### config.mk
export PLATFORM = ihp-sg13g2
export DESIGN_NAME = nzcv_flag_unit
export DESIGN_NICKNAME = d
export VERILOG_FILES = /design/src/rtl/nzcv_flag_unit.sv
export SDC_FILE = /design/constraint.sdc
export NUM_CORES = 1
export LEC_CHECK = 0
export BUFFER_PORTS_ARGS = -buffer_cell sg13g2_buf_2
export CAP_MARGIN = 15
export CORE_MARGIN = 35
export CORE_UTILIZATION = 33
export DETAILED_ROUTE_END_ITERATION = 8
export PLACE_DENSITY_LB_ADDON = 0.12
export SETUP_SLACK_MARGIN = 0.02
export SLEW_MARGIN = 20
export SYNTH_ARGS = -nofsm -noshare
export SYNTH_HDL_FRONTEND = slang
export SYNTH_SLANG_ARGS = --single-unit
export TNS_END_PERCENT = 5
### constraint.sdc
create_clock -name clk -period 1.2 [get_ports clk]
set_clock_uncertainty 0.2 [all_clocks]
set_input_delay 0 -clock clk [delete_from_list [all_inputs] [get_ports clk]]
set_output_delay 0 -clock clk [all_outputs]
set_load 0.005 [all_outputs]
### src/rtl/nzcv_flag_unit.sv
// rtl/nzcv_flag_unit.sv - registered NZCV flag pipeline with sticky Q and forwarded condition evaluation
module nzcv_flag_unit #(
  parameter int M = 32
) (
  input  logic         clk,
  input  logic         reset,
  input  logic [M-1:0] A,
  input  logic [M-1:0] B,
  input  logic [M-1:0] Result,
  input  logic [3:0]   ALUControl,
  input  logic         Cout,
  input  logic         in_valid,
  input  logic [1:0]   FlagWrite,
  input  logic         flags_wr_en,
  input  logic [3:0]   flags_wr_data,
  input  logic         q_clear,
  input  logic [3:0]   Cond,
  input  logic         cond_valid,
  output logic         CondEx,
  output logic [3:0]   Flags,
  output logic         Q
);

  logic       is_add, is_sub, is_arith;
  logic       raw_n, raw_z, raw_c, raw_v;
  logic [1:0] raw_mask;

  logic       pend_valid;
  logic [3:0] pend_flags;
  logic [1:0] pend_mask;

  logic [3:0] eff;
  logic       cond_pass;
  logic       unused_bits;

  assign unused_bits = ^{A[M-2:0], B[M-2:0]};

  assign is_add   = (ALUControl == 4'b0000);
  assign is_sub   = (ALUControl == 4'b0001);
  assign is_arith = is_add | is_sub;

  assign raw_n = Result[M-1];
  assign raw_z = ~|Result;
  assign raw_c = Cout;
  assign raw_v = is_add ? (~(A[M-1] ^ B[M-1]) & (A[M-1] ^ Result[M-1]))
                        : ((A[M-1] ^ B[M-1]) & (A[M-1] ^ Result[M-1]));

  // Logic/MUL ops never produce C,V, so their CV group can never be written.
  assign raw_mask = {FlagWrite[1], FlagWrite[0] & is_arith};

  always_ff @(posedge clk) begin
    if (reset) begin
      pend_valid <= 1'b0;
      pend_flags <= 4'b0000;
      pend_mask  <= 2'b00;
      Flags      <= 4'b0000;
      Q          <= 1'b0;
    end else begin
      pend_valid <= in_valid & (FlagWrite != 2'b00);
      if (in_valid && FlagWrite != 2'b00) begin
        pend_flags <= {raw_n, raw_z, raw_c, raw_v};
        pend_mask  <= raw_mask;
      end

      // A direct load overrides and discards the entry committing this edge.
      if (flags_wr_en) begin
        Flags <= flags_wr_data;
      end else if (pend_valid) begin
        if (pend_mask[1]) Flags[3:2] <= pend_flags[3:2];
        if (pend_mask[0]) Flags[1:0] <= pend_flags[1:0];
      end

      if (!flags_wr_en && pend_valid && pend_mask[0] && pend_flags[0])
        Q <= 1'b1;
      else if (q_clear)
        Q <= 1'b0;
    end
  end

  always_comb begin
    eff = Flags;
    if (pend_valid) begin
      if (pend_mask[1]) eff[3:2] = pend_flags[3:2];
      if (pend_mask[0]) eff[1:0] = pend_flags[1:0];
    end
  end

  always_comb begin
    cond_pass = 1'b1;
    case (Cond)
      4'b0000: cond_pass = eff[2];
      4'b0001: cond_pass = ~eff[2];
      4'b0010: cond_pass = eff[1];
      4'b0011: cond_pass = ~eff[1];
      4'b0100: cond_pass = eff[3];
      4'b0101: cond_pass = ~eff[3];
      4'b0110: cond_pass = eff[0];
      4'b0111: cond_pass = ~eff[0];
      4'b1000: cond_pass = eff[1] & ~eff[2];
      4'b1001: cond_pass = ~eff[1] | eff[2];
      4'b1010: cond_pass = (eff[3] == eff[0]);
      4'b1011: cond_pass = (eff[3] != eff[0]);
      4'b1100: cond_pass = ~eff[2] & (eff[3] == eff[0]);
      4'b1101: cond_pass = eff[2] | (eff[3] != eff[0]);
      default: cond_pass = 1'b1;
    endcase
  end

  assign CondEx = ~reset & cond_valid & cond_pass;

endmodule

# Word-level counts from Yosys, hierarchy flattened
# Index checks and enable logic that the tools add are counted.
op_classes:
  eq_ne: 16
  muxes: 8
  bitwise_logic: 19
  reduce_logical: 11
op_table:
  columns: ["cell", "count"]
  rows:
  - ["$reduce_or A32 Y1", 1]
  - ["$eq A4 B4 Y1 const B", 6]
  - ["$eq A4 B3 Y1 const B", 4]
  - ["$pmux W1 S14", 1]
  - ["$and A1 B1 Y1", 8]
  - ["$eq A4 B1 Y1 const B", 2]
  - ["$eq A4 B2 Y1 const B", 2]
  - ["$logic_not A4 Y1", 2]
  - ["$mux W4", 2]
  - ["$not A1 Y1", 6]
  - ["$logic_and A1 B1 Y1", 4]
  - ["$mux W2", 2]
  - ["$reduce_bool A2 Y1", 2]
  - ["$mux W1", 3]
  - ["$or A1 B1 Y1", 3]
  - ["$logic_not A1 Y1", 2]
  - ["$xor A1 B1 Y1", 2]
  - ["$eq A1 B1 Y1", 1]
  - ["$ne A1 B1 Y1", 1]
word_totals:
  register_bits: 12
  input_bits: 117
  out_inout_bits: 6
  word_cells: 59

# Depth between registers and ports, before layout
# Gate-level depths: netlist (run 1).
logic_depth:
  ltp_word: 6
  depth_mapped: 6
  depth_no_buf: 6

# Least setup slack after synthesis (run 1)
# OpenSTA, ideal clock, no wires.
synth_path:
  path_type: "register -> output"
  from: "reg pend_valid"
  to: "out CondEx"
  t_arrival_ns: 0.853
  t_required_ns: 1.000
  slack_ns: 0.147
  stages_incl_launch_ff: 7
  path_buffers: 0
  path_cell_list: "dfrbpq_1 nand2_2 mux2_2 xor2_1 xnor2_1 a21oi_1 a221oi_1"
synth_via:
  elab_chain_len: 5
  word_cells_on_any_way: 13
  classes_between: "2 x eq/ne; 2 x mux; 9 x bitwise"
synth_rtl:
  columns: ["element", "line", "text"]
  rows:
  - ["start: declaration", "28", "logic pend_valid;"]
  - ["start signal: assignment", "59", "pend_valid <= in_valid & (FlagWrite != 2'b00);"]
  - ["$mux W4 *", "82", "if (pend_valid) begin"]
  - ["$ne A1 B1 Y1 (tied with other cells)", "102, 104", null]
  - ["$or A1 B1 Y1 (tied with other cells)", "104", "4'b1101: cond_pass = eff[2] | (eff[3] != eff[0]);"]
  - ["$pmux W1 S14 *", "90", "case (Cond)"]
  - ["$and A1 B1 Y1 *", "109", "assign CondEx = ~reset & cond_valid & cond_pass;"]
  - ["end: declaration", "19", "output logic CondEx,"]
# Mark *: on every way between the ends. The rest lies on a longest branch, timed or not.

# Worst setup path in the final report (run 1)
layout_path:
  from: "reg pend_mask[0]"
  to: "out CondEx"
layout_via:
  elab_chain_len: 6
  word_cells_on_any_way: 12
  classes_between: "2 x eq/ne; 3 x mux; 7 x bitwise"
layout_rtl:
  columns: ["element", "line", "text"]
  rows:
  - ["start: declaration", "30", "logic [1:0] pend_mask;"]
  - ["start signal: assignment", "62", "pend_mask <= raw_mask;"]
  - ["$mux W2 *", null, null]
  - ["$mux W4 *", "82", null]
  - ["$ne A1 B1 Y1 (tied with other cells)", "102, 104", null]
  - ["$or A1 B1 Y1 (tied with other cells)", "104", null]
  - ["$pmux W1 S14 *", "90", null]
  - ["$and A1 B1 Y1 *", "109", null]
# Marks and branches as above.

==> results.txt, run 1 <==
- The final reports fail on negative setup slack.
- For this run, the number of Yosys warnings is 1.
* Synthesized instance count: 87
* Synth Area per Inst: 15.9 µm²
* Delay of the slowest cell on the worst path: 210 ps
* Tapcell Cnt: 0
- The worst-case IR drop observed on VDD is 2850 µV.
- At the end of the flow, the number of nets in the layout was 336.
* Critical path startpoint category: register
* Crit Path Category: register to output port
- Fraction of final layout cells with drive strength greater than 1: 0.327
- Switching power summed over all nets: 0.166 mW
* Vias per cell: 5.28
- Vias after detailed routing: 1145
* Post-synthesis sequential area ratio: 0.425
* Wirelength, routed: 6.63 mm
- Layout overhead on the synthesized area: 111%
- Final-layout worst hold slack: 8.33 ps
- Clk slew on worst S/H paths: 70 ps
- The initial antenna violation count is 1.
- Setup_tns: -190 ps
* Average routed wire per standard cell: 30.6 µm
- The synthesized netlist occupies a cell area of 1380 µm².
* Run status: finished, violations left
- For this run, the top clock speed supported by timing is 719 MHz.
- 0 antenna diodes ended up in the layout.
* Commonest non-fill, non-tap cell in the layout: sg13g2_buf_2
* DRT Pass-1 Iters: 4
- Total count of hold-check failures in the final report: 0
* Static leakage: 90.9 nW
* Kind of end point of the critical path: output port
- The first global-routing pass estimated 9.03 mm of wire.
* Worst slew pin tran: 179 ps
- Core area: 3890 µm²
- Setup repair after global routing could not meet its margin everywhere.
- The number of slew-limit violations in the final report is 0.
- Initial standard-cell utilization of the core: 0.356
- Worst setup slack before clock tree synthesis: -33.7 ps
- Entering global routing, the biggest net connects 9 pins.
* Slowest stage cell, crit path: sg13g2_dfrbpq_1
* Most used cells in the layout excluding fill and tap cells: sg13g2_buf_2, sg13g2_dlygate4sd3_1, sg13g2_tiehi
- The netlist uses 21 different library cells.
* Number of buffers inserted by port buffering: 60
- Least setup slack across all paths after layout: -190 ps
- The detailed router finished its first iteration with 68 violations.
- The critical path goes through nand2_2 > mux2_2 > xor2_1 > xnor2_1 > a21oi_1 > a221oi_1 > buf_2.
- Pwr per Cell Area: 325 nW/µm²
- Deepest level of the CTS H-tree: 1
* Count of standard-cell rows: 16
* Maximum number of buffers from clock root to sink: 2
- Remaining number of nets flagged by the antenna check after routing: 0
- Clock insertion delay at the later pin of the skew report: 170 ps
* Gp weighted congestion: 0.577
- Number of top-level pins: 123
* Die area: 18200 µm²
- Across every metal layer, demand over resource in global routing totals 0.0479.
- For this run, the leading register cell type out of synthesis is sg13g2_dfrbpq_1.
- Filler cells: 170
- The tree is rooted in a sg13g2_buf_2.
- Counting flops and latches in the post-synthesis netlist gives 12.
- Horizontal die dimension: 135 µm
* Overflow left after global routing: 0
- CTS saw 12 sinks.
- Summed over all nets, the half-perimeter wirelength after detailed placement is 4.33 mm.
- Pins over their fanout limit: 0
- Of the available clock period, the critical path in the final layout requires 1.16.
* Die span in y: 135 µm
* Sw frac: 0.174
- CTS tree: done
- Type of the worst min-delay path: input port to output port
* Minimum period implied by the final worst setup slack: 1390 ps
* Clock power frac: 0.137
* Number of max-cap violations: 0
- The number of clock buffers added by TritonCTS is 3.
* Required time at the worst-slack endpoint: 1000 ps
- Seq pwr share: 0.591
- The share of total power dissipated in combinational logic is 0.272.
- The internal portion of the total power is 0.786 mW.
* Via count of the first global-routing pass: 1093
- WP data arrival: 1190 ps
- For this run, design rule violations remaining after detail routing come to 0.
- Final setup vio count: 1
- Worst slew margin relative to its limit: 0.929
- In this run the worst path has a maximum fanout of 3.
registers in the layout, indices dropped and copies added (netlist names):
register / cells
pend_mask: 2
Flags: 4
pend_valid: 1
pend_flags: 4
Q: 1
metrics by stage:
step | cells | instance area (µm²) | utilization | power (mW)
3_3_place_gp | 159 | 2020 | 0.518 | 0.710
4_1_cts | 217 | 2930 | 0.752 | 0.949
2_1_floorplan | 98 | 1460 | - | 0.631
3_5_place_dp | 159 | 2020 | 0.518 | 0.714
5_1_grt | 217 | 2930 | 0.752 | 0.986
6_report | 217 | 2930 | 0.752 | 0.952
power by group through the flow:
stage          logic (mW)  clock network (mW)  registers, mW
3_3_place_gp        0.138                   0          0.572
5_1_grt             0.275               0.150          0.562
6_report            0.259               0.130          0.562
4_1_cts             0.249               0.139          0.562
3_5_place_dp        0.142                   0          0.572
2_1_floorplan      0.0608                   0          0.570
critical path: cells and delay by family, from the launching register on:
kind | cells | cell delay (ps)
AO/OA/AOI/OAI | 2 | 230
XOR/XNOR | 2 | 230
buffers and inverters | 1 | 120
flip-flops | 1 | 210
multiplexers | 1 | 170
AND/OR/NAND/NOR | 1 | 70
area by class of cell:
| type | count | area, µm² | share of cell area |
|---|---|---|---|
| tie cells | 12 | 87.1 | 0.0298 |
| flip-flops and latches | 12 | 591 | 0.202 |
| clock buffers | 3 | 27.2 | 0.00930 |
| inverters | 2 | 10.9 | 0.00372 |
| multi-input cells | 70 | 764 | 0.261 |
| repair buffers | 118 | 1450 | 0.494 |
logic make-up (layout without fill, tap and decap cells):
logic type      Yosys count  count (layout)  share of synthesized area
other cells               1              12                    0.00524
xor+xnor                  4               4                     0.0419
buf+inv                   4             123                     0.0183
mux                       9               9                      0.138
flops                    12              12                      0.425
compound gates           15              15                      0.104
simple gates             42              42                      0.269
path summary, 6_finish.rpt:
check	startpoint	depth (start not counted)	end	slack [ps]
worst min-delay path	cond_valid	4	CondEx	8
worst max register to register	pend_mask[1]$_SDFFE_PP0P_	3	pend_mask[1]$_SDFFE_PP0P_	200
worst min register to register	pend_flags[2]$_SDFFE_PP0P_	2	pend_flags[2]$_SDFFE_PP0P_	120
worst max-delay path	pend_mask[0]$_SDFFE_PP0P_	7	CondEx	-190
Yosys cell counts, types with 3 or more instances:
cell             count  share of area
sg13g2_nand2_1      11          0.058
sg13g2_nor4_1       10          0.079
sg13g2_nor2_1        9          0.047
sg13g2_a21oi_1      11          0.072
sg13g2_mux2_2        4          0.058
sg13g2_mux2_1        4          0.052
sg13g2_dfrbpq_1     12           0.42
sg13g2_nand2b_1      4          0.026
sg13g2_nand4_1       3          0.024
routing by layer:
metal / vias up / track usage / routed length, µm
Metal1: 576 / - / -
Metal3: 45 / 0.0553 / 2220
Metal5: - / 0 / 20
Metal4: 4 / 0.00200 / 286
Metal2: 520 / 0.145 / 4110
timing repair:
action / 4_1_cts / 5_1_grt
pin swaps: 3 / 0
resized for setup: 2 / 0
hold buffers: 53 / 0
endpoints found under the hold margin: 12 / 0
setup buffers: 2 / 0
endpoints found under the setup margin: 1 / 2
Note: power is estimated with default switching activity, not from simulation.
==> run 2: changes to the inputs <==
--- a/config.mk
+++ b/config.mk
@@ -8,7 +8,7 @@
 export BUFFER_PORTS_ARGS = -buffer_cell sg13g2_buf_2
 export CAP_MARGIN = 15
 export CORE_MARGIN = 35
-export CORE_UTILIZATION = 33
+export CORE_UTILIZATION = 35
 export DETAILED_ROUTE_END_ITERATION = 8
 export PLACE_DENSITY_LB_ADDON = 0.12
 export SETUP_SLACK_MARGIN = 0.02
==> constraint.sdc (replaced) <==
create_clock -name clk -period 1.8 [get_ports clk]
set_clock_uncertainty 0.2 [all_clocks]
set_input_delay 0 -clock clk [delete_from_list [all_inputs] [get_ports clk]]
set_output_delay 0 -clock clk [all_outputs]
set_load 0.005 [all_outputs]
==> run 2 against run 1 <==
Compared with the run above: the flow now finishes without violations; design area fell by 13%; register-to-register slack improved by 280 ps; power shrank 38%; combinational power is 48% lower; worst hold slack lost 3.8 ps; worst setup slack better by 370 ps; sequential share of layout area increased by 2.8 points; final cell count shrank 12%; utilization fell by 3.1 points; global-route usage shrank 0.80 points; clock power fell by 34%; die area decreased by 2.8%; largest power group unchanged; highest routed layer is now Metal4.
==> results.txt, run 2 (synthesis results as in run 1) <==
- Setup repair after global routing left no endpoint under its margin.
* Commonest non-fill, non-tap cell in the layout: sg13g2_buf_2
- Setup violations remaining at the end of the flow were counted as 0.
- The initial antenna violation count was 0.
- In the final layout, the registers with the most flip-flops are Flags x4, pend_flags x4, pend_mask x2.
- Peak supply drop: 5250 µV
- The first global-routing pass estimated 7.62 mm of wire.
- Vias after detailed routing: 961
- Via count of the first global-routing pass: 1019
* Deepest level of the CTS H-tree: 1
- 0 antenna diodes ended up in the layout.
- During I/O placement, the number of pins put on the boundary was 123.
* CTS tree: done
* Die span in y: 133 µm
- In this run the deepest clock path goes through 2 buffers.
- Final-stage net count: 311
* Die area: 17700 µm²
- Total internal power: 0.493 mW
- Layout overhead on the synthesized area: 84.3%
- WP data arrival: 1470 ps
* Type of the worst min-delay path: input port to output port
* Number of buffers inserted by port buffering: 60
* Half-perimeter wire length after placement: 4.34 mm
* Sw frac: 0.168
- Counting the buffers created by CTS gives 3.
* DRT Pass-1 Iters: 4
- Static timing analysis puts the maximum clock frequency at 615 MHz.
- Initial standard-cell utilization of the core: 0.391
* Vias per cell: 5.01
- The first routing iteration left 28 violations.
- Seq pwr share: 0.630
- In this run the remaining antenna-violating nets after routing total 0.
* Clk root buf: sg13g2_buf_2
- Number of sinks handled by clock tree synthesis: 12
- From left edge to right edge, the die measures 133 µm.
* Number of max-cap violations: 0
- After floorplanning, the core was sized to cover 3540 µm².
- Worst slew pin tran: 432 ps
* Largest net degree at the start of global routing: 9
* Required time at the worst-slack endpoint: 1650 ps
* Filler cells: 169
* Run status: finished clean
- Average routed wire per standard cell: 27.7 µm
- The max-fanout violation count came to 0.
- Setup_tns: 0 ps
- Worst slew margin relative to its limit: 0.828
* Maximum net fanout on the critical path: 2
* Clock power frac: 0.144
* Final Max Tran Viols: 0
- Kind of end point of the critical path: register
- In the global route stage, overall resource usage came out at 0.0400.
* Crit Path Category: input port to register
- Overflow left after global routing: 0
* Portion of total power attributed to combinational logic: 0.225
- For this run, the share of the core covered by cells in the final layout is 0.721.
* Number of gates given a new drive strength after cts: 0
- In the final layout, the share of cells above drive strength 1 is 0.359.
- STA classifies the critical path startpoint as an input port.
* Wirelength, routed: 5.33 mm
- Pwr per Cell Area: 233 nW/µm²
* Tapcell Cnt: 0
* Minimum period implied by the final worst setup slack: 1620 ps
- Dividing the final minimum period by the clock period gives 0.903.
* Total count of hold-check failures in the final report: 0
- After detailed routing, the number of remaining DRC violations is 0.
- Switching power summed over all nets: 0.0999 mW
- Gp weighted congestion: 0.593
- Clk slew on worst S/H paths: 70 ps
- In this run the static leakage power is 83.6 nW.
- After floorplanning, the core was divided into 15 placement rows.
- Clock insertion delay at the later pin of the skew report: 160 ps
- In the layout the commonest cells are sg13g2_buf_2, sg13g2_dlygate4sd3_1, sg13g2_dfrbpq_1, sg13g2_tiehi.
run 2: cell count changes in the layout (fill, tap and decap cells not counted):
cell | previous run | this run
sg13g2_dlygate4sd3_1 | 53 | 32
sg13g2_buf_1 | 5 | 1
sg13g2_dfrbpq_1 | 10 | 12
sg13g2_dfrbpq_2 | 2 | 0
run 2: final cells by class:
type,instances,area [µm²],share of cell area
Timing Repair Buffer,93,1070,0.421
Clock buffer,3,27.2,0.0107
Sequential cell,12,588,0.230
Multi-Input combinational cell,70,764,0.299
Tie cell,12,87.1,0.0341
Inverter,2,10.9,0.00427
run 2: path summary, 6_finish.rpt:
path | start | end | slack, ps | depth (start not counted)
max | ALUControl[1] | pend_flags[0]$_SDFFE_PP0P_ | 180 | 9
max reg2reg | pend_valid$_SDFF_PP0_ | Flags[2]$_SDFF_PP0_ | 480 | 5
min reg2reg | pend_flags[2]$_SDFFE_PP0P_ | pend_flags[2]$_SDFFE_PP0P_ | 110 | 2
min | cond_valid | CondEx | 5 | 4
run 2: stage by stage:
step                power, mW  hold slack [ps]  worst slack, ps  std cells  area (µm²)
finish                  0.593             4.58              175        192        2550
floorplan               0.421             -147              747         98        1460
global placement        0.473            -28.1              597        157        2000
CTS                     0.594             14.3             35.1        193        2570
detailed placement      0.476            -21.4              586        157        2000
global route            0.615             33.8             78.5        192        2550
run 2: worst max-delay path: stages:
cell,delay [ps]
sg13g2_dlygate4sd3_1,360
sg13g2_buf_2,80
sg13g2_nor4_1,160
sg13g2_xor2_1,150
sg13g2_mux2_1,170
sg13g2_dlygate4sd3_1,380
sg13g2_nor2_1,60
sg13g2_a21oi_1,50
sg13g2_nor2_1,70
run 2: what timing repair did:
| action | 4_1_cts | 5_1_grt |
|---|---|---|
| hold buffers | 33 | 0 |
| hold endpoints to repair | 12 | 0 |
| endpoints found under the setup margin | 0 | 1 |
| setup buffers | 0 | 0 |
run 2: metal layers:
metal | wire, µm | vias up | GRT usage
Metal1 | - | 523 | -
Metal2 | 3140 | 420 | 0.110
Metal3 | 2120 | 18 | 0.0560
Metal4 | 57 | 0 | 0
Metal5 | 0 | - | 0
run 2: power groups by stage:
stage               registers [mW]  logic [mW]  clock network, mW
finish                       0.374       0.134             0.0856
global route                 0.373       0.145             0.0972
CTS                          0.374       0.132             0.0882
detailed placement           0.381      0.0947                  0
global placement             0.381      0.0916                  0
floorplan                    0.380      0.0405                  0
==> run 3: changes to the inputs <==
--- a/config.mk
+++ b/config.mk
@@ -10,10 +10,10 @@
 export CORE_MARGIN = 35
 export CORE_UTILIZATION = 35
 export DETAILED_ROUTE_END_ITERATION = 8
+export MAX_ROUTING_LAYER = Metal4
 export PLACE_DENSITY_LB_ADDON = 0.12
 export SETUP_SLACK_MARGIN = 0.02
 export SLEW_MARGIN = 20
 export SYNTH_ARGS = -nofsm -noshare
 export SYNTH_HDL_FRONTEND = slang
 export SYNTH_SLANG_ARGS = --single-unit
-export TNS_END_PERCENT = 5
==> run 3 against run 2 <==
Compared with the run above: routed wire length barely moved; power barely moved; flip-flop and latch count did not move; sequential share of layout area did not move; maximum frequency fell by 0.15%.
==> results.txt, run 3 (synthesis results as in run 1) <==
- The flow ran to the end, and the final reports show no timing, DRC or antenna violations.
* Count of standard-cell rows: 15
- After detailed routing, the Metal4 layer carries 61 µm of wire.
- Gp weighted congestion: 0.743
- Overall Global Routing Usage: 0.0553
- STA classifies the critical path startpoint as an input port.
* Area after DPL: 2000 µm²
* DRT Pass-1 Iters: 4
* Worst slew pin tran: 429 ps
* Remaining number of nets flagged by the antenna check after routing: 0
- Final setup vio count: 0
- The flow inserted 0 tap cells.
- Post-Route Utilization: 0.721
* Pwr per Cell Area: 233 nW/µm²
- Final-stage net count: 311
- Overall power consumption after layout is estimated at 0.594 mW.
- The initial antenna violation count is 0.
- No sink is reached through more buffers than the 2 on the longest clock path.
* Least setup slack across all paths after layout: 173 ps
* Post-route fraction of the period consumed by the critical path: 0.904
* Wirelength, routed: 5.32 mm
- Antenna diode instance count: 0
* Worst slew margin relative to its limit: 0.829
* Slowest stage cell, crit path: sg13g2_dlygate4sd3_1
- Static leakage: 83.6 nW
- Die area: 17700 µm²
- Clock insertion delay at the later pin of the skew report: 160 ps
- The number of hold-slack violations in the final timing report is 0.
* Die span in y: 133 µm
* Number of max-cap violations: 0
- Data on the critical path arrives at its endpoint at 1470 ps.
- Entering global routing, the biggest net connects 9 pins.
- Initial standard-cell utilization of the core: 0.391
- Biggest regs: Flags x4, pend_flags x4, pend_mask x2
* Worst setup slack before clock tree synthesis: 586 ps
* Number of top-level pins: 123
- Final Max Tran Viols: 0
- The HPWL after detailed placement is 4.34 mm.
- In this run the worst path has a maximum fanout of 2.
- Measured along the x axis, the die boundary spans 133 µm.
* Via count of the first global-routing pass: 1032
- Fraction of final layout cells with drive strength greater than 1: 0.359
- TritonCTS built the clock tree.
* Kind of end point of the critical path: register
- The largest single stage delay on the critical path is 380 ps.
- With fillers left out, the area of the finished cells amounts to 2550 µm².
- Measured in cells, the most critical reg-to-reg path has a length of 5.
- Dividing the detail-routed via count by the number of cells gives 5.03.
- Post-CTS setup buffer count: 0
- The max-fanout violation count is 0.
- Starting DRT DRC Count: 25
- Setup_tns: 0 ps
* Number of sinks handled by clock tree synthesis: 12
* Wire length on Metal2: 3.14 mm
- Clk slew on worst S/H paths: 70 ps
- The detailed router placed 965 vias in this run.
- Final hold analysis gives a worst-case slack of 7.29 ps.
- Critical Path, Cell by Cell: dlygate4sd3_1 > buf_2 > nor4_1 > xor2_1 > mux2_1 > dlygate4sd3_1 > nor2_1 > a21oi_1 > nor2_1
- The setup path with the least slack is of type input port to register.
- Peak supply drop: 5250 µV
- In the detailed route, the total length drawn on Metal3 is 2.12 mm.
- Once the clock tree was built, the resizer swapped 0 gates to a different size.
* F_max: 615 MHz
- Leaving out fill and tap cells, the most frequent cells in the layout are sg13g2_buf_2, sg13g2_dlygate4sd3_1, sg13g2_dfrbpq_1, sg13g2_tiehi.
- CTS placed an instance of sg13g2_buf_2 at the clock tree root.
* Minimum period implied by the final worst setup slack: 1630 ps
* Type of the worst min-delay path: input port to output port
* Inst Count DP: 157
- Setup repair after global routing left no endpoint under its margin.
- The area growth from synthesis to layout is 84.3%.
* Commonest non-fill, non-tap cell in the layout: sg13g2_buf_2
- Buffers inserted during clock tree synthesis total 3.
- The first global-routing pass estimated 7.67 mm of wire.
- Overflow left after global routing: 0
* Required time at the worst-slack endpoint: 1650 ps
* Core area: 3540 µm²
* Cell Count, Final, Fillers Out: 192
- CTS built an H-tree with a depth of 1.
- In the routed design, unresolved DRC markers number 0.
* Worst hold stages: 4
- Average routed wire per standard cell: 27.7 µm
* Number of buffers inserted by port buffering: 60
run 3: cell counts in the layout (fill, tap and decap cells not counted):
No cell type changed its count.
run 3: layer usage:
layer / vias up / global-route usage / part of all wire
Metal5: - / - / 0
Metal4: 0 / 0 / 0.011
Metal3: 15 / 0.0562 / 0.40
Metal2: 427 / 0.110 / 0.59
Metal1: 523 / - / -
run 3: layout make-up:
| type | instances | area [µm²] |
|---|---|---|
| clock buffer | 3 | 27.2 |
| fill | 169 | 987 |
| inverter | 2 | 10.9 |
| multi-input combinational | 70 | 764 |
| sequential | 12 | 588 |
| tie | 12 | 87.1 |
| timing repair buffer | 93 | 1070 |
run 3: critical path, delay by kind of cell:
kind / cells / cell delay [ps]
xor+xnor: 1 / 150
mux: 1 / 170
simple gates: 3 / 290
compound gates: 1 / 50
buf+inv: 3 / 820
run 3: final timing paths:
kind	start	end	slack (ps)
max	ALUControl[1]	pend_flags[0]$_SDFFE_PP0P_	170
min	cond_valid	CondEx	7
max reg2reg	pend_valid$_SDFF_PP0_	Flags[2]$_SDFF_PP0_	480
min reg2reg	pend_flags[2]$_SDFFE_PP0P_	pend_flags[2]$_SDFFE_PP0P_	110
run 3: what timing repair did:
item / in CTS / in global routing
endpoints found under the hold margin: 12 / 0
setup endpoints to repair: 0 / 1
hold buffers: 33 / 0
run 3: where the power goes:
part           internal (mW)  switching [mW]
Clock                 0.0334          0.0526
Combinational         0.0898          0.0438
Sequential             0.370         0.00395
Total                  0.493           0.100
